The PDK used here is ASAP7 with modified .lib files: the timing, capacitance and power values were changed, while the .lef, .gds and wire RC files are unchanged. All results below are for the modified .lib, and differ from what the original PDK gives.

**src/rtl/envelope_bank_if.sv**
```systemverilog
// envelope_bank_if: bundle between a channel-mixer controller and the
// envelope bank.
//
// Handshake: there is no backpressure. trigger is a per-channel
// single-cycle start pulse that is sampled on every rising clock edge.
// volume, active and step are registered and valid on every cycle.
//
// Signals:
//   trigger          per-channel start pulse
//   envelope_add     per-channel direction (1 = up, 0 = down)
//   repeat_mode      per-channel repeat (1) / hold (0) at the limit
//   period           per-channel step period, channel c at [c*PERIOD_W +: PERIOD_W]
//   starting_volume  per-channel start volume, channel c at [c*VOL_W +: VOL_W]
//   volume           per-channel current volume
//   active           per-channel envelope-running flag
//   step             per-channel one-cycle step/reload pulse
// Modports: master = controller side, slave = envelope bank side.
interface envelope_bank_if #(
    parameter int NUM_CH   = 4,
    parameter int VOL_W    = 4,
    parameter int PERIOD_W = 3
);
    logic [NUM_CH-1:0]          trigger;
    logic [NUM_CH-1:0]          envelope_add;
    logic [NUM_CH-1:0]          repeat_mode;
    logic [NUM_CH*PERIOD_W-1:0] period;
    logic [NUM_CH*VOL_W-1:0]    starting_volume;
    logic [NUM_CH*VOL_W-1:0]    volume;
    logic [NUM_CH-1:0]          active;
    logic [NUM_CH-1:0]          step;

    modport master (
        output trigger, envelope_add, repeat_mode, period, starting_volume,
        input  volume, active, step
    );

    modport slave (
        input  trigger, envelope_add, repeat_mode, period, starting_volume,
        output volume, active, step
    );
endinterface

```
**src/rtl/envelope_bank.sv**
```systemverilog
// envelope_bank: multi-channel volume-envelope generator. It runs on the
// 64 Hz envelope clock.
//
// A trigger on a channel latches that channel's settings and loads the start
// volume. After that the channel steps its volume by one every `period`
// clocks. At the limit (max when adding, 0 when subtracting) the channel
// either stops or reloads the start volume and continues.
//
// Ports:
//   clk_64  envelope clock; all logic on the rising edge
//   reset   synchronous, active-high; clears every channel
//   bus     envelope_bank_if slave modport (inputs: settings and trigger;
//           outputs: volume, active, step, all registered)
module envelope_bank #(
    parameter int NUM_CH   = 4,
    parameter int VOL_W    = 4,
    parameter int PERIOD_W = 3
) (
    input  logic           clk_64,
    input  logic           reset,
    envelope_bank_if.slave bus
);

    localparam logic [VOL_W-1:0]    VOL_MAX = {VOL_W{1'b1}};
    localparam logic [PERIOD_W-1:0] CNT_ONE = PERIOD_W'(1);

    for (genvar c = 0; c < NUM_CH; c++) begin : g_ch
        // Input slices for this channel.
        logic                trg_in;
        logic                add_in;
        logic                rpt_in;
        logic [PERIOD_W-1:0] per_in;
        logic [VOL_W-1:0]    start_in;

        // Settings latched at trigger time.
        logic                dir_q;
        logic                rpt_q;
        logic [PERIOD_W-1:0] per_q;
        logic [VOL_W-1:0]    start_q;

        // Running state.
        logic [PERIOD_W-1:0] cnt_q;
        logic [VOL_W-1:0]    vol_q;
        logic                act_q;
        logic                step_q;

        // The limit this channel is heading towards, given its latched direction.
        logic at_limit;

        assign trg_in   = bus.trigger[c];
        assign add_in   = bus.envelope_add[c];
        assign rpt_in   = bus.repeat_mode[c];
        assign per_in   = bus.period[c*PERIOD_W +: PERIOD_W];
        assign start_in = bus.starting_volume[c*VOL_W +: VOL_W];

        assign at_limit = dir_q ? (vol_q == VOL_MAX) : (vol_q == '0);

        always_ff @(posedge clk_64) begin
            if (reset) begin
                dir_q   <= 1'b0;
                rpt_q   <= 1'b0;
                per_q   <= '0;
                start_q <= '0;
                cnt_q   <= '0;
                vol_q   <= '0;
                act_q   <= 1'b0;
                step_q  <= 1'b0;
            end else if (trg_in) begin
                // A trigger takes priority over any step event due this cycle.
                dir_q   <= add_in;
                rpt_q   <= rpt_in;
                per_q   <= per_in;
                start_q <= start_in;
                cnt_q   <= per_in;
                vol_q   <= start_in;
                act_q   <= (per_in != '0);
                step_q  <= 1'b0;
            end else begin
                step_q <= 1'b0;
                if (act_q) begin
                    // While active, the counter is never 0, because a zero
                    // period leaves the channel inactive.
                    if (cnt_q > CNT_ONE) begin
                        cnt_q <= cnt_q - CNT_ONE;
                    end else begin
                        cnt_q <= per_q;
                        if (!at_limit) begin
                            vol_q  <= dir_q ? (vol_q + 1'b1) : (vol_q - 1'b1);
                            step_q <= 1'b1;
                        end else if (rpt_q) begin
                            vol_q  <= start_q;
                            step_q <= 1'b1;
                        end else begin
                            // The limit has already been held for one full
                            // period, so the envelope now ends.
                            act_q <= 1'b0;
                        end
                    end
                end
            end
        end

        assign bus.volume[c*VOL_W +: VOL_W] = vol_q;
        assign bus.active[c]                = act_q;
        assign bus.step[c]                  = step_q;
    end

endmodule

```
**src/flat_wrapper.sv**
```systemverilog
// flat-port wrapper written by rule: the top's interface ports become plain ports
module envelope_bank_flat 
#(
    parameter int NUM_CH   = 4,
    parameter int VOL_W    = 4,
    parameter int PERIOD_W = 3
)
  (clk_64, reset, bus_trigger, bus_envelope_add, bus_repeat_mode, bus_period, bus_starting_volume, bus_volume, bus_active, bus_step);
  envelope_bank_if #(.NUM_CH(NUM_CH), .VOL_W(VOL_W), .PERIOD_W(PERIOD_W)) bus_i ();
  input  logic clk_64;
  input  logic reset;
  input wire logic [$bits(bus_i.trigger)-1:0] bus_trigger;
  input wire logic [$bits(bus_i.envelope_add)-1:0] bus_envelope_add;
  input wire logic [$bits(bus_i.repeat_mode)-1:0] bus_repeat_mode;
  input wire logic [$bits(bus_i.period)-1:0] bus_period;
  input wire logic [$bits(bus_i.starting_volume)-1:0] bus_starting_volume;
  output wire logic [$bits(bus_i.volume)-1:0] bus_volume;
  output wire logic [$bits(bus_i.active)-1:0] bus_active;
  output wire logic [$bits(bus_i.step)-1:0] bus_step;
  assign bus_i.trigger = bus_trigger;
  assign bus_i.envelope_add = bus_envelope_add;
  assign bus_i.repeat_mode = bus_repeat_mode;
  assign bus_i.period = bus_period;
  assign bus_i.starting_volume = bus_starting_volume;
  assign bus_volume = bus_i.volume;
  assign bus_active = bus_i.active;
  assign bus_step = bus_i.step;
  envelope_bank #(.NUM_CH(NUM_CH), .VOL_W(VOL_W), .PERIOD_W(PERIOD_W)) u_core (.clk_64(clk_64), .reset(reset), .bus(bus_i));
endmodule
```
**config.mk**
```make
export PLATFORM = asap7
export DESIGN_NAME = envelope_bank_flat
export DESIGN_NICKNAME = d
export VERILOG_FILES = /design/src/rtl/envelope_bank_if.sv /design/src/rtl/envelope_bank.sv /design/src/flat_wrapper.sv
export SDC_FILE = /design/constraint.sdc
export NUM_CORES = 1
export LEC_CHECK = 0
export BUFFER_PORTS_ARGS = -buffer_cell BUFx2_ASAP7_75t_R
export CORE_MARGIN = 1
export CORE_UTILIZATION = 35
export CORNER = TC
export CTS_CLUSTER_SIZE = 10
export DETAILED_ROUTE_END_ITERATION = 12
export MAX_ROUTING_LAYER = M5
export SLEW_MARGIN = 25
export SYNTH_ARGS = -nofsm -noshare
export SYNTH_HDL_FRONTEND = slang
export SYNTH_SLANG_ARGS = --single-unit
export TC_NLDM_LIB_FILES = /design/modified/asap7sc7p5t_AO_RVT_TT_nldm_211120.lib /design/modified/asap7sc7p5t_INVBUF_RVT_TT_nldm_220122.lib /design/modified/asap7sc7p5t_OA_RVT_TT_nldm_211120.lib /design/modified/asap7sc7p5t_SIMPLE_RVT_TT_nldm_211120.lib /design/modified/asap7sc7p5t_SEQ_RVT_TT_nldm_220123.lib
```
**constraint.sdc**
```tcl
# times in ps, capacitances in fF
create_clock -name clk_64 -period 485 [get_ports clk_64]
set_input_delay 48.5 -clock clk_64 [delete_from_list [all_inputs] [get_ports clk_64]]
set_output_delay 48.5 -clock clk_64 [all_outputs]
set_load 2 [all_outputs]
```
**asap7_excerpts/config.mk**
```make
# Excerpt of asap7/config.mk
# The design's config.mk overrides what is set with ?=.
export DONT_USE_CELLS          = *x1p*_ASAP7* *xp*_ASAP7*
export DONT_USE_CELLS          += SDF* ICG*
export PLACE_DENSITY ?= 0.60
export MIN_ROUTING_LAYER       ?= M2
export MIN_CLK_ROUTING_LAYER   ?= M4
export MAX_ROUTING_LAYER       ?= M7
```
**asap7_excerpts/tech.lef**
```lef
# Excerpt of asap7/lef/asap7_tech_1x_201209.lef
LAYER M1
  TYPE ROUTING ;
  DIRECTION VERTICAL ;
  PITCH 0.036 ;
  WIDTH 0.018 ;
END M1
LAYER M2
  TYPE ROUTING ;
  DIRECTION HORIZONTAL ;
  WIDTH 0.018 ;
  PITCH 0.045 0.036 ;
END M2
LAYER M3
  TYPE ROUTING ;
  DIRECTION VERTICAL ;
  PITCH 0.036 ;
  WIDTH 0.018 ;
END M3
LAYER M4
  TYPE ROUTING ;
  DIRECTION HORIZONTAL ;
  PITCH 0.048 ;
  WIDTH 0.024 ;
END M4
LAYER M5
  TYPE ROUTING ;
  DIRECTION VERTICAL ;
  PITCH 0.048 ;
  WIDTH 0.024 ;
END M5
LAYER M6
  TYPE ROUTING ;
  DIRECTION HORIZONTAL ;
  PITCH 0.064 ;
  WIDTH 0.032 ;
END M6
LAYER M7
  TYPE ROUTING ;
  DIRECTION VERTICAL ;
  PITCH 0.064 ;
  WIDTH 0.032 ;
  TYPE ROUTING ;
  DIRECTION VERTICAL ;
END M7
# Excerpt of asap7/lef/asap7sc7p5t_28_R_1x_220121a.lef
SITE asap7sc7p5t
  CLASS CORE ;
  SIZE 0.054 BY 0.270 ;
END asap7sc7p5t
```
**asap7_excerpts/setRC.tcl**
```tcl
# Excerpt of asap7/setRC.tcl
# kohm/um and fF/um, for estimates until the routed wires are extracted.
set_layer_rc -layer M2 -resistance 4.62311E-02 -capacitance 1.84542E-01
set_layer_rc -layer M3 -resistance 3.63251E-02 -capacitance 1.53955E-01
set_layer_rc -layer M4 -resistance 2.03083E-02 -capacitance 1.89434E-01
set_layer_rc -layer M5 -resistance 1.93005E-02 -capacitance 1.71593E-01
set_layer_rc -layer M6 -resistance 1.18619E-02 -capacitance 1.76146E-01
set_layer_rc -layer M7 -resistance 1.25311E-02 -capacitance 1.47030E-01
set_wire_rc -signal -resistance 3.23151E-02 -capacitance 1.73323E-01
set_wire_rc -clock -resistance 5.13971E-02 -capacitance 1.44549E-01
```
**asap7_excerpts/modified/cells.lib**
```liberty
/* Modified .lib (not the original ASAP7 values) */
/* Excerpt of the modified library that the flow read. Cells: for some kinds of gate, the type with
   the most instances after synthesis of the first run. Some cells of the worst setup path after
   synthesis of the first run are included. Some of that path's arcs have their delay table, with
   only the index points near the path's slews and loads. Of an arc's conditions, only those that
   set its delay on the path are kept. The other tables are samples, cut to their first index
   points. All files have the units and conditions of the first. Other cells, attributes and tables
   are omitted. */
/* /design/modified/asap7sc7p5t_AO_RVT_TT_nldm_211120.lib (modified) */
library (asap7sc7p5t_AO_RVT_TT_nldm_211120) {
  delay_model : table_lookup;
  capacitive_load_unit (1,ff);
  leakage_power_unit : "1pW";
  time_unit : "1ps";
  voltage_unit : "1V";
  nom_voltage : 0.7;
  lu_table_template (delay_template_7x7_x1) {
    variable_1 : input_net_transition;
    variable_2 : total_output_net_capacitance;
  }
  cell (AO21x1_ASAP7_75t_R) {
    area : 0.08748;
    leakage_power () {
      value : 69.1598;
    }
    pin (Y) {
      direction : output;
      function : "(A1 * A2) + (B)";
      timing () {
        related_pin : "A1";
        timing_sense : positive_unate;
        timing_type : combinational;
        cell_rise (delay_template_7x7_x1) {
          index_1 ("5, 10");
          index_2 ("0.72, 1.44");
          values ( \
            "12.4531, 14.8973", \
            "13.2806, 15.7236" \
          );
        }
      }
    }
    pin (A1) {
      direction : input;
      capacitance : 0.594947;
    }
    pin (A2) {
      direction : input;
      capacitance : 0.609921;
    }
    pin (B) {
      direction : input;
      capacitance : 0.610689;
    }
  }
}
/* /design/modified/asap7sc7p5t_INVBUF_RVT_TT_nldm_220122.lib (modified) */
library (asap7sc7p5t_INVBUF_RVT_TT_nldm_211120) {
  lu_table_template (delay_template_7x7_x1) {
    variable_1 : input_net_transition;
    variable_2 : total_output_net_capacitance;
  }
  cell (BUFx2_ASAP7_75t_R) {
    area : 0.0729;
    leakage_power () {
      value : 77.7628;
    }
    pin (Y) {
      direction : output;
      function : "A";
      timing () {
        related_pin : "A";
        timing_sense : positive_unate;
        timing_type : combinational;
        cell_rise (delay_template_7x7_x1) {
          index_1 ("5, 10");
          index_2 ("1.44, 2.88");
          values ( \
            "23.652, 28.2827", \
            "26.1347, 30.6682" \
          );
        }
      }
    }
    pin (A) {
      direction : input;
      capacitance : 0.587707;
    }
  }
  cell (INVx1_ASAP7_75t_R) {
    area : 0.04374;
    leakage_power () {
      value : 33.7648;
    }
    pin (Y) {
      direction : output;
      function : "!A";
      timing () {
        related_pin : "A";
        timing_sense : negative_unate;
        timing_type : combinational;
        cell_rise (delay_template_7x7_x1) {
          index_1 ("20, 40, 80, 160");
          index_2 ("1.44, 2.88, 5.76");
          values ( \
            "17.7116, 24.5509, 37.6507", \
            "24.0104, 32.7539, 46.3558", \
            "32.623, 44.9392, 63.0107", \
            "44.4335, 61.5508, 86.7341" \
          );
        }
      }
    }
    pin (A) {
      direction : input;
      capacitance : 0.60133;
    }
  }
}
/* /design/modified/asap7sc7p5t_OA_RVT_TT_nldm_211120.lib (modified) */
library (asap7sc7p5t_OA_RVT_TT_nldm_211120) {
  lu_table_template (delay_template_7x7_x1) {
    variable_1 : input_net_transition;
    variable_2 : total_output_net_capacitance;
  }
  power_lut_template (power_template_7x7_x1) {
    variable_1 : input_transition_time;
    variable_2 : total_output_net_capacitance;
  }
  cell (OA21x2_ASAP7_75t_R) {
    area : 0.10206;
    leakage_power () {
      value : 101.359;
    }
    pin (Y) {
      direction : output;
      function : "(A1 * B) + (A2 * B)";
      timing () {
        related_pin : "A1";
        timing_sense : positive_unate;
        timing_type : combinational;
        cell_rise (delay_template_7x7_x1) {
          index_1 ("10, 20");
          index_2 ("1.44, 2.88, 5.76");
          values ( \
            "22.3261, 25.9646, 32.2764", \
            "25.5943, 29.1776, 35.5004" \
          );
        }
      }
      internal_power () {
        related_pin : "B";
        when : "(!A1 * A2)";
        rise_power (power_template_7x7_x1) {
          index_1 ("5, 10, 20");
          index_2 ("1.44, 2.88, 5.76");
          values ( \
            "0.137306, 0.143941, 0.150673", \
            "0.134378, 0.140814, 0.147718", \
            "0.13107, 0.13405, 0.141548" \
          );
        }
      }
    }
    pin (A1) {
      direction : input;
      capacitance : 0.515856;
    }
    pin (A2) {
      direction : input;
      capacitance : 0.543949;
    }
    pin (B) {
      direction : input;
      capacitance : 0.532568;
    }
  }
}
/* /design/modified/asap7sc7p5t_SIMPLE_RVT_TT_nldm_211120.lib (modified) */
library (asap7sc7p5t_SIMPLE_RVT_TT_nldm_211120) {
  lu_table_template (delay_template_7x7_x1) {
    variable_1 : input_net_transition;
    variable_2 : total_output_net_capacitance;
  }
  power_lut_template (power_template_7x7_x1) {
    variable_1 : input_transition_time;
    variable_2 : total_output_net_capacitance;
  }
  cell (AND3x1_ASAP7_75t_R) {
    area : 0.08748;
    leakage_power () {
      value : 91.6916;
    }
    pin (Y) {
      direction : output;
      function : "(A * B * C)";
    }
    pin (A) {
      direction : input;
      capacitance : 0.495394;
    }
    pin (B) {
      direction : input;
      capacitance : 0.464533;
    }
    pin (C) {
      direction : input;
      capacitance : 0.463924;
    }
  }
  cell (AND4x1_ASAP7_75t_R) {
    area : 0.10206;
    pin (Y) {
      direction : output;
      function : "(A * B * C * D)";
      timing () {
        related_pin : "C";
        timing_sense : positive_unate;
        timing_type : combinational;
        cell_rise (delay_template_7x7_x1) {
          index_1 ("10, 20");
          index_2 ("0.72, 1.44, 2.88");
          values ( \
            "28.943, 32.9262, 39.6282", \
            "30.694, 34.6747, 41.3701" \
          );
        }
      }
    }
    pin (A) {
      direction : input;
      capacitance : 0.499481;
    }
    pin (B) {
      direction : input;
      capacitance : 0.464118;
    }
    pin (C) {
      direction : input;
      capacitance : 0.461415;
    }
    pin (D) {
      direction : input;
      capacitance : 0.476934;
    }
  }
  cell (FAx1_ASAP7_75t_R) {
    area : 0.20412;
    leakage_power () {
      value : 203.701;
    }
    pin (CON) {
      direction : output;
      function : "(!A * !B) + (!A * !CI) + (!B * !CI)";
      timing () {
        related_pin : "A";
        timing_sense : negative_unate;
        timing_type : combinational;
        when : "(!B * CI)";
        cell_fall (delay_template_7x7_x1) {
          index_1 ("40, 80, 160");
          index_2 ("0.72, 1.44");
          values ( \
            "18.2388, 21.9998", \
            "23.0234, 27.5681", \
            "29.4582, 35.4199" \
          );
        }
      }
    }
    pin (SN) {
      direction : output;
      function : "(A * B * !CI) + (A * !B * CI) + (!A * B * CI) + (!A * !B * !CI)";
    }
    pin (A) {
      direction : input;
      capacitance : 2.17408;
    }
    pin (B) {
      direction : input;
      capacitance : 2.37608;
    }
    pin (CI) {
      direction : input;
      capacitance : 1.77841;
    }
  }
  cell (NAND2x1_ASAP7_75t_R) {
    area : 0.08748;
    leakage_power () {
      value : 69.339;
    }
    pin (Y) {
      direction : output;
      function : "(!A) + (!B)";
      timing () {
        related_pin : "B";
        timing_sense : negative_unate;
        timing_type : combinational;
        cell_rise (delay_template_7x7_x1) {
          index_1 ("10, 20");
          index_2 ("0.72, 1.44");
          values ( \
            "13.0074, 16.8558", \
            "17.0348, 21.4783" \
          );
        }
      }
      internal_power () {
        related_pin : "B";
        rise_power (power_template_7x7_x1) {
          index_1 ("5, 10, 20");
          index_2 ("0.72, 1.44");
          values ( \
            "0.139604, 0.145158", \
            "0.134112, 0.138463", \
            "0.128679, 0.13199" \
          );
        }
      }
    }
    pin (A) {
      direction : input;
      capacitance : 0.960478;
    }
    pin (B) {
      direction : input;
      capacitance : 0.960621;
    }
  }
  cell (NOR2x1_ASAP7_75t_R) {
    area : 0.08748;
    leakage_power () {
      value : 40.2108;
    }
    pin (Y) {
      direction : output;
      function : "(!A * !B)";
      timing () {
        related_pin : "A";
        timing_sense : negative_unate;
        timing_type : combinational;
        cell_rise (delay_template_7x7_x1) {
          index_1 ("5, 10, 20");
          index_2 ("0.72, 1.44");
          values ( \
            "13.1995, 17.1897", \
            "15.338, 19.3596", \
            "18.7332, 23.2083" \
          );
        }
      }
    }
    pin (A) {
      direction : input;
      capacitance : 0.981333;
    }
    pin (B) {
      direction : input;
      capacitance : 0.996836;
    }
  }
  cell (OR3x1_ASAP7_75t_R) {
    area : 0.08748;
    leakage_power () {
      value : 57.2962;
    }
    pin (Y) {
      direction : output;
      function : "(A) + (B) + (C)";
      timing () {
        related_pin : "A";
        timing_sense : positive_unate;
        timing_type : combinational;
        cell_rise (delay_template_7x7_x1) {
          index_1 ("5, 10, 20");
          index_2 ("0.72, 1.44, 2.88");
          values ( \
            "12.6395, 15.5467, 21.0717", \
            "14.2314, 17.1332, 22.6668", \
            "16.9626, 19.8714, 25.4112" \
          );
        }
      }
    }
    pin (A) {
      direction : input;
      capacitance : 0.656575;
    }
    pin (B) {
      direction : input;
      capacitance : 0.613899;
    }
    pin (C) {
      direction : input;
      capacitance : 0.614216;
    }
  }
  cell (XNOR2x2_ASAP7_75t_R) {
    area : 0.16038;
    leakage_power () {
      value : 227.076;
    }
    pin (Y) {
      direction : output;
      function : "(A * B) + (!A * !B)";
      timing () {
        related_pin : "B";
        timing_sense : negative_unate;
        timing_type : combinational;
        when : "!A";
        cell_fall (delay_template_7x7_x1) {
          index_1 ("5, 10, 20");
          index_2 ("1.44, 2.88, 5.76");
          values ( \
            "44.0271, 48.7411, 56.4054", \
            "45.9409, 50.6113, 58.2825", \
            "49.3273, 54.0291, 61.69" \
          );
        }
      }
    }
    pin (A) {
      direction : input;
      capacitance : 1.15746;
    }
    pin (B) {
      direction : input;
      capacitance : 1.11901;
    }
  }
}
/* /design/modified/asap7sc7p5t_SEQ_RVT_TT_nldm_220123.lib (modified) */
library (asap7sc7p5t_SEQ_RVT_TT_nldm_220123) {
  lu_table_template (delay_template_7x7) {
    variable_1 : input_net_transition;
    variable_2 : total_output_net_capacitance;
  }
  power_lut_template (passive_power_template_7x1) {
    variable_1 : input_transition_time;
  }
  cell (DFFHQNx1_ASAP7_75t_R) {
    area : 0.2916;
    leakage_power () {
      value : 151.626;
    }
    pin (QN) {
      direction : output;
      function : "IQN";
      timing () {
        related_pin : "CLK";
        timing_sense : non_unate;
        timing_type : rising_edge;
        cell_fall (delay_template_7x7) {
          index_1 ("5, 10, 20");
          index_2 ("2.88, 5.76");
          values ( \
            "57.766, 69.9438", \
            "59.4694, 71.6476", \
            "62.6752, 74.8564" \
          );
        }
      }
    }
    pin (CLK) {
      direction : input;
      capacitance : 0.375041;
      internal_power () {
        when : "(!D * !QN)";
        fall_power (passive_power_template_7x1) {
          index_1 ("5, 10");
          values ( \
            "0.579575, 0.576109" \
          );
        }
      }
    }
    pin (D) {
      direction : input;
      capacitance : 0.441469;
    }
    ff (IQN,IQNN) {
      clocked_on : "CLK";
      next_state : "!D";
    }
  }
}
```
The following results are with the modified .lib, not the original.
======== Cells and area after synthesis of the first run, for the excerpt's cell types ========
cells by type
  library cell                   number  area of all instances (um^2)
  DFFHQNx1                       72      20.995
  INVx1                          54      2.362
  NAND2x1                        45      3.937
  BUFx2                          39      2.843
  NOR2x1                         36      3.149
  OA21x2                         35      3.572
  OR3x1                          24      2.100
  AO21x1                         19      1.662
  AND3x1                         14      1.225
  AND4x1                         7       0.714
  XNOR2x2                        5       0.802
  FAx1                           4       0.816
  types not in the excerpt (29)  144     17.613
  all cells                      498     61.790

======== Cell delays on the worst setup path before layout of the first run ========
No wires, ideal clock.
launch
  path type ............................... register to register
  clock arrival at the launching flip-flop .. 0.0 ps
arc by arc
  library cell  pins       edge in and out  input transition (ps)  load (fF)  cell delay (ps)  arrival at the output (ps)
  DFFHQNx1      CLK -> QN  rise -> fall     0.0                    5.10       65.5             65.5
  INVx1         A -> Y     fall -> rise     48.0                   5.27       47.2             112.7
  FAx1          A -> CON   rise -> fall     63.1                   1.15       23.5             136.2
  XOR2x2        B -> Y     fall -> rise     32.5                   1.12       52.3             188.5
  XNOR2x2       B -> Y     rise -> fall     15.2                   0.96       46.2             234.7
  NAND2x1       B -> Y     fall -> rise     14.6                   0.46       13.4             248.0
  AND4x1        C -> Y     rise -> rise     15.7                   0.51       28.8             276.8
  OA21x2        A1 -> Y    rise -> rise     12.8                   0.44       20.7             297.5
at the end point
  data arrival time ....................... 297.5 ps
  required time ........................... 468.0 ps
  slack ................................... 170.5 ps

The following results are with the modified .lib, not the original.
==> results.cfg, run 1 <==
[run_status]
outcome = finished, final reports clean

[cts]
cts_tree = done
cts_max_path_buffers = 2
cts_buffers = 9
clock_latency_ps = 93
htree_levels = 3
clkSinkCount = 72
cts_setup_buffers = 0
cts-root-buf = BUFx4
clkTransAtPathRegs_ps = 33

[min_path]
min_to = u_core.g_ch[0].per_q[2]
worstHoldStart = bus_period[2]
hold_path.class = in -> reg
hold_path_depth = 4

[placed_design]
place_area_sq_um = 64.6
placed_cells = 603
gp_congestion = 0.606
dpl.hpwl_um = 815
io_buffers = 65

[critical_path]
end_kind = flop
path_max_fanout = 7
crit-reg2reg-launch = u_core.g_ch[0].vol_q[1]
reg2regPathDepth = 7
critPathKind = reg -> reg
start_kind = flop
r2r_end = u_core.g_ch[0].vol_q[2]
worstPathArrival_ps = 397
worstPathRequired_ps = 564
reg2reg_slack_ps = 168

[timing]
period_share_pct = 65.4
skew_ps = 6.10
period_minus_slack_ps = 317
setup_viol = 0
hold_ws_ps = 7.97
hold_viol_final = 0
drv_slew = 0
fin_setup_tns_ps = 0
fmax_mhz = 3150
rsz0062_at_grt = false
tightest_slew_ps = 203
slew-limit-headroom_pct = 36.5

[final_layout]
layout_common_cells = 98 x BUFx2, 72 x DFFHQNx1, 53 x INVx1
antenna_cells = 0
drive_above_1_share_pct = 39.2
finish.instance_area_sq_um = 69.1
fin_cells = 652
area_growth_pct = 11.9
layout_commonest_cell = BUFx2
final_nets = 597

[logic_synthesis]
synthFlopType = DFFHQNx1
avgSynthCellArea_sq_um = 0.124
netlist_instances = 498
syn_nets = 544
async_flop_share_pct = 0
synth_area_leaders = DFFHQNx1 34%, NAND2x1 6.4%, OA211x2 6.0%
yosysTopAreaCell = DFFHQNx1
synth_top_area_share_pct = 34.0
ys_ff_latch = 72
synth_cell_types = 41
yosys_warnings = 1
synth_area_sq_um = 61.8
yosysSeqAreaShare_pct = 34.0

[die]
die_w_um = 15.3
fp-row-count = 48
start_util_pct = 36.0
ios = 66
dieArea_sq_um = 234
core_area_sq_um = 171
chipHeight_um = 15.3

[pwr]
p_leak_nw = 33.9
p_per_area_nw_per_um2 = 6420
ir_drop_mv = 1.47
total_power_mw = 0.444

[detailed_routing]
wire_per_inst_um = 1.74
drtAntennaViolNets = 0
drc = 0
via_per_inst = 6.63
dr.first_iter.drc_count = 92
vias = 4322
firstDrtPassIters = 4
routed_wl_um = 1130

[run]
cap_violations = 0

[global_routing]
grt_pass1_vias = 4171
grt_max_degree = 36
grt_pass1_wl_um = 1860
grt_overflow = 0
grt_util_all_layers_pct = 7.99
## critical path: stages (launching register included)
cell and delay [ps]:
DFFHQNx1 78, INVx1 37, FAx1 24, XOR2x2 53, XNOR2x2 47, NAND2x1 14, AND4x1 29, OA21x2 21
## layer usage
layer  GRT usage (%)  share of wire [%]  vias up  wire, um
M7                 -                  0        -         0
M6                 -                  0        0         0
M5              2.22                3.7        0        42
M4              2.40                6.4       48        73
M3              11.8                 48      162       541
M2              13.6                 42     2329       477
M1                 -                  -     1783         -
## cell usage after synthesis (4+ instances only)
| library cell | count |
|---|---|
| AOI211x1 | 7 |
| NAND2x1 | 45 |
| AND3x1 | 14 |
| OR4x1 | 7 |
| BUFx3 | 10 |
| BUFx6f | 7 |
| AND4x1 | 7 |
| BUFx2 | 39 |
| AOI21x1 | 17 |
| AO32x1 | 5 |
| OA21x2 | 35 |
| OR3x1 | 24 |
| XNOR2x2 | 5 |
| AND2x2 | 7 |
| INVx1 | 54 |
| DFFHQNx1 | 72 |
| OR2x2 | 9 |
| OAI21x1 | 8 |
| FAx1 | 4 |
| NOR2x1 | 36 |
| OA211x2 | 32 |
| AO21x1 | 19 |
| AOI221x1 | 4 |
## kinds of logic (layout without fill, tap and decap cells)
kind of cell	Yosys count	count (layout)	synth area share [%]
DFF	72	72	34.0
adders and majority gates	4	4	1.32
AOI/OAI and AO/OA	137	137	25.7
xor gates and xnor gates	8	8	2.08
and+or+nand+nor	164	164	25.0
buffers and inverters	113	171	11.9
## cell type report
class,count,area [sq um]
clock buffer,14,2.00
clock inverter,2,0.160
fill,872,102
inverter,56,2.49
multi-input combinational,313,33.5
sequential,72,21.0
tap,96,2.80
timing repair buffer,99,7.23
## through the flow
| stage | utilization (%) | worst slack, ps |
|---|---|---|
| finish | 40.3 | 168 |
| CTS | 40.2 | 168 |
| global placement | 37.7 | 169 |
| floorplan | - | 170 |
| detailed placement | 37.7 | 167 |
| global route | 40.3 | 158 |
## registers in the layout (all words and copies together) (netlist names)
signal and flops:
u_core.g_ch.step_q 4, u_core.g_ch.act_q 4, u_core.g_ch.cnt_q 12, u_core.g_ch.per_q 12, u_core.g_ch.dir_q 4, u_core.g_ch.start_q 16
u_core.g_ch.vol_q 16, u_core.g_ch.rpt_q 4
## power breakdown
part	switching [mW]	total, mW	internal [mW]
clock	0.0588	0.125	0.0666
combinational	0.0586	0.107	0.0486
sequential	0.0197	0.211	0.191
## timing repair
| action | 4_1_cts | 5_1_grt |
|---|---|---|
| hold buffers | 30 | 3 |
| resized for setup | 0 | 0 |
| hold endpoints to repair | 38 | 3 |
## worst max path at each step
stage / from / end / slack (ps)
CTS: u_core.g_ch[0].vol_q[1] / u_core.g_ch[0].vol_q[2] / 168
floorplan: u_core.g_ch[0].vol_q[0] / u_core.g_ch[0].vol_q[2] / 170
detailed placement: u_core.g_ch[0].vol_q[0] / u_core.g_ch[0].vol_q[2] / 167
global placement: u_core.g_ch[0].vol_q[0] / u_core.g_ch[0].vol_q[2] / 169
global route: u_core.g_ch[0].vol_q[1] / u_core.g_ch[0].vol_q[2] / 158
finish: u_core.g_ch[0].vol_q[1] / u_core.g_ch[0].vol_q[2] / 168
No activity file was read; power rests on OpenSTA's default activity.
==> run 2, diff against run 1 <==
clock period = 260 ps   (was 485 ps; I/O delays follow)
The following results are with the modified .lib, not the original.
==> run 2 against run 1 <==
Net effect: the flow now finishes with violations (negative setup slack); flip-flop and latch count unchanged; final area is 17% higher; worst hold slack lost 1.0 ps; via count is 12% higher; first-iteration DRC count up 33%; sequential power is 82% higher; routed wire length grew 9.4%; global-route usage rose by 0.79 points; critical path type unchanged.
==> results.cfg, run 2 (synthesis results as in run 1) <==
[run_status]
outcome = complete, but fails checks
violations = negative setup slack

[die]
chipHeight_um = 15.3
fp-row-count = 48
start_util_pct = 36.0
die_w_um = 15.3
dieArea_sq_um = 234
core_area_sq_um = 171
ios = 66

[timing]
hold_ws_ps = 6.96
layout_setup_ws_ps = -22.0
hold_viol_final = 0
slew-limit-headroom_pct = 55.7
rsz0062_at_grt = true
setup_viol = 10
period_minus_slack_ps = 282
period_share_pct = 108
fmax_mhz = 3550
tightest_slew_ps = 142
fin_setup_tns_ps = -128
skew_ps = 5.59
drv_slew = 0

[cts]
clkSinkCount = 72
cts_buffers = 9
cts_max_path_buffers = 2
clkTransAtPathRegs_ps = 28
htree_levels = 3
cts-root-buf = BUFx4
clock_latency_ps = 90
cts_tree = done

[global_routing]
grt-busiest-layer = M2
grt_util_all_layers_pct = 8.78
grt_pass1_wl_um = 2060
m2_usage_pct = 14.5
grt_util_m4_pct = 1.60
grt_overflow = 0
grt_max_degree = 36
use_m3_pct = 13.8
grt_pass1_vias = 4782

[detailed_routing]
via_per_inst = 6.33
wire_per_inst_um = 1.63
routed_wl_um = 1240
drtAntennaViolNets = 0
firstDrtPassIters = 3
dr.first_iter.drc_count = 122
drc = 0
vias = 4823

[final_layout]
layout_common_cells = 129 x BUFx2, 63 x DFFHQNx1, 53 x BUFx3
top_regs = u_core.g_ch.start_q (16), u_core.g_ch.vol_q (16)
final_nets = 707
antenna_cells = 0
nFillCells = 896
layout_commonest_cell = BUFx2
drive_above_1_share_pct = 53.3
area_growth_pct = 31.2

[pwr]
p_per_area_nw_per_um2 = 10800
p_leak_nw = 44.3
ir_drop_mv = 2.71

[critical_path]
critPathKind = reg -> reg
start_kind = flop
end_kind = flop
worstPathRequired_ps = 336
worstPathArrival_ps = 358
path_max_fanout = 2

[placed_design]
gp_congestion = 0.591
dpl.hpwl_um = 871
io_buffers = 65

[run]
cap_violations = 0

[min_path]
hold_path.class = in -> reg
## run 2: cell count changes in the layout (fill, tap and decap cells not counted), sizes merged
cell,previous run,this run
BUF,113,225
INV,58,56
## run 2: routing by layer
| metal | wire length, um | up-vias | part of all wire, % |
|---|---|---|---|
| M1 | - | 2001 | - |
| M3 | 611 | 178 | 49 |
| M6 | 0 | 0 | 0 |
| M4 | 70 | 50 | 5.6 |
| M2 | 503 | 2594 | 41 |
| M5 | 55 | 0 | 4.4 |
| M7 | 0 | - | 0 |
## run 2: path summary, 6_finish.rpt
path / from / endpoint / slack (ps) / cells after the start
setup / recovery: u_core.g_ch[0].vol_q[1] / u_core.g_ch[0].vol_q[2] / -22 / 7
hold / removal: bus_period[5] / u_core.g_ch[1].cnt_q[2] / 7 / 5
setup reg to reg: u_core.g_ch[0].vol_q[1] / u_core.g_ch[0].vol_q[2] / -22 / 7
hold reg to reg: u_core.g_ch[0].start_q[1] / u_core.g_ch[0].start_q[1] / 47 / 1
## run 2: area by class of cell
class	instances	area, sq um	share of cell area (%)
repair buffers	209	18.4	22.7
multi-input cells	313	34.1	42.0
well taps	96	2.80	3.45
inverters	56	2.87	3.54
clock buffers	16	1.82	2.25
flip-flops and latches	72	21.1	26.1
## run 2: timing repair
item / in CTS / in global routing
hold buffers: 74 / 0
hold endpoints to repair: 67 / 0
setup buffers: 22 / 7
pin swaps: 10 / 5
resized for setup: 36 / 30
setup endpoints to repair: 28 / 24
## run 2: report_power, final
group	switching, mW	total (mW)	internal, mW
Combinational	0.144	0.287	0.144
Clock	0.100	0.207	0.106
Sequential	0.0245	0.383	0.359
## run 2: per-stage QoR
step           util [%]  instance area (sq um)  worst slack, ps  power, mW  std cells
3_3_place_gp       40.3                   69.1            -15.8      0.625        644
2_1_floorplan         -                   62.4            -30.1      0.585        498
3_5_place_dp       40.3                   69.1            -19.1      0.626        644
4_1_cts            46.4                   79.6            -18.9      0.869        755
5_1_grt            47.3                   81.1            -29.2      0.909        762
6_report           47.3                   81.1            -22.0      0.877        762
## run 2: critical path, cell delays in order, from the launching register on
cell	delay, ps
DFFHQNx2	69
INVx3	19
FAx1	20
XOR2x2	50
XNOR2x2	46
NAND2x1	13
AND4x1	29
OA21x2	21
==> run 3, diff against run 2 <==
==> constraint.sdc (replaced) <==
# times in ps, capacitances in fF
create_clock -name clk_64 -period 260 [get_ports clk_64]
set_input_delay 13 -clock clk_64 [delete_from_list [all_inputs] [get_ports clk_64]]
set_output_delay 13 -clock clk_64 [all_outputs]
set_load 10 [all_outputs]
The following results are with the modified .lib, not the original.
==> run 3 against run 2 <==
Net effect: the flow still finishes with violations (negative setup slack); flip-flop and latch count unchanged; global-route usage barely moved; count of clock-buffer cells in the layout unchanged; combinational power increased by 16%; die area unchanged; clock skew increased by 0.15 ps; cell count rose by 4.9%; critical path type unchanged; critical endpoint is now u_core.g_ch[1].vol_q[1]; largest power group unchanged.
==> results.cfg, run 3 (synthesis results as in run 1) <==
[run_status]
outcome = complete, but fails checks
violations = negative setup slack

[pwr]
p_int_mw = 0.609
switching_power_mw = 0.305
clkPwrFrac_pct = 21.1
p_per_area_nw_per_um2 = 10700
netSwitchingFraction_pct = 33.4
seqPwrFrac_pct = 42.5
ir_drop_mv = 2.72
p_leak_nw = 47.8
comb_power_share_pct = 36.4

[die]
chipHeight_um = 15.3
start_util_pct = 36.0
fp-row-count = 48
ios = 66
core_area_sq_um = 171
die_w_um = 15.3
dieArea_sq_um = 234

[timing]
hold_ws_ps = 4.81
skew_ps = 5.74
drv_slew = 0
hold_viol_final = 0
fmax_mhz = 3560
period_minus_slack_ps = 281
layout_setup_ws_ps = -20.8
period_share_pct = 108
fin_setup_tns_ps = -119
rsz0062_at_grt = true
setup_viol = 11
tightest_slew_ps = 138
slew-limit-headroom_pct = 56.8

[placed_design]
pre_cts_ws_ps = -19.5
place_area_sq_um = 69.8
gp_congestion = 0.590
dpl.hpwl_um = 877
io_buffers = 65

[critical_path]
slowest_delay_ps = 69
critPathKind = reg -> reg
worstPathRequired_ps = 336
crit-reg2reg-launch = u_core.g_ch[1].vol_q[2]
worst_path_max_delay_cell = DFFHQNx2
r2r_end = u_core.g_ch[1].vol_q[1]
start_kind = flop
cp_cell_sequence = BUFx6f, OR4x2, OR4x1, AND3x2, OA211x2, AOI211x1
critPathBufInv = 1
path_max_fanout = 6
worstPathArrival_ps = 357
reg2regPathDepth = 6
reg2reg_slack_ps = -21
crit_family = simple AND/OR/NAND/NOR gates
end_kind = flop

[detailed_routing]
firstDrtPassIters = 3
dr.first_iter.drc_count = 75
drc = 0
via_per_inst = 6.18
drtAntennaViolNets = 0
vias = 4934
routed_wl_um = 1260
wire_per_inst_um = 1.57

[min_path]
min_to = u_core.g_ch[2].act_q
hold_path_depth = 4
hold_path.class = in -> reg
worstHoldStart = bus_period[8]

[cts]
cts-root-buf = BUFx4
htree_levels = 3
clkTransAtPathRegs_ps = 29
clock_latency_ps = 90
cts_buffers = 9
clkSinkCount = 72
cts_tree = done
cts_max_path_buffers = 2

[global_routing]
grt_pass1_wl_um = 2060
grt_pass1_vias = 4848
grt_util_all_layers_pct = 8.73
grt_max_degree = 36
grt_overflow = 0

[final_layout]
finish.instance_area_sq_um = 85.4
nFillCells = 873
top_regs = u_core.g_ch.start_q (16), u_core.g_ch.vol_q (16)
antenna_cells = 0
area_growth_pct = 38.1
postLayoutCoreUtil_pct = 49.8
layout_common_cells = 156 x BUFx2, 58 x DFFHQNx1, 53 x BUFx3
seqCellArea_sq_um = 21.2
final_nets = 744
layout_commonest_cell = BUFx2
drive_above_1_share_pct = 57.5
multi_input_area_sq_um = 34.5

[run]
cap_violations = 0
==> run 3: cell count changes in the layout (fill, tap and decap cells not counted), sizes merged <==
cell  delta
BUF     +37
==> run 3: worst max path at each step <==
stage / from / endpoint / slack [ps] / cells past startpoint
floorplan: u_core.g_ch[0].vol_q[1] / u_core.g_ch[0].vol_q[2] / -43 / 7
CTS: u_core.g_ch[0].vol_q[1] / u_core.g_ch[0].vol_q[0] / -18 / 6
finish: u_core.g_ch[1].vol_q[2] / u_core.g_ch[1].vol_q[1] / -21 / 6
global route: u_core.g_ch[0].vol_q[1] / u_core.g_ch[0].vol_q[2] / -25 / 7
global placement: u_core.g_ch[0].vol_q[0] / u_core.g_ch[0].vol_q[2] / -17 / 7
detailed placement: u_core.g_ch[0].vol_q[1] / u_core.g_ch[0].vol_q[3] / -20 / 6
==> run 3: metal layers <==
layer | routed length (um) | global-route usage, %
M7 | 0 | -
M6 | 0 | -
M5 | 44 | 2.65
M4 | 64 | 1.53
M3 | 630 | 13.4
M2 | 517 | 15.0
==> run 3: power by group through the flow <==
| stage | clock, mW | sequential, mW | combinational (mW) |
|---|---|---|---|
| after floorplan | 0 | 0.398 | 0.223 |
| after global placement | 0 | 0.405 | 0.257 |
| after detailed placement | 0 | 0.405 | 0.258 |
| after CTS | 0.200 | 0.388 | 0.311 |
| after global routing | 0.209 | 0.391 | 0.347 |
| final | 0.193 | 0.389 | 0.333 |
==> run 3: worst min-delay path, stage by stage <==
cell and delay [ps]:
BUFx2 21, BUFx2 28, OR4x1 35, AND3x1 16
==> run 3: area by class of cell <==
class                           count  area share [%]
Inverter                           56            3.72
Tap cell                           96            3.28
Clock buffer                       16            1.98
Multi-Input combinational cell    313            40.4
Sequential cell                    72            24.8
Timing Repair Buffer              246            25.8
==> run 3: through the flow <==
stage	total power, mW	cells
floorplan	0.620	498
global placement	0.662	647
detailed placement	0.663	647
CTS	0.900	779
global route	0.947	799
finish	0.915	799
==> run 3: timing repair <==
action,4_1_cts,5_1_grt
pin swaps,6,9
hold endpoints to repair,70,15
hold buffers,100,8
gates resized for setup,63,33
setup buffers,16,12
endpoints found under the setup margin,34,30
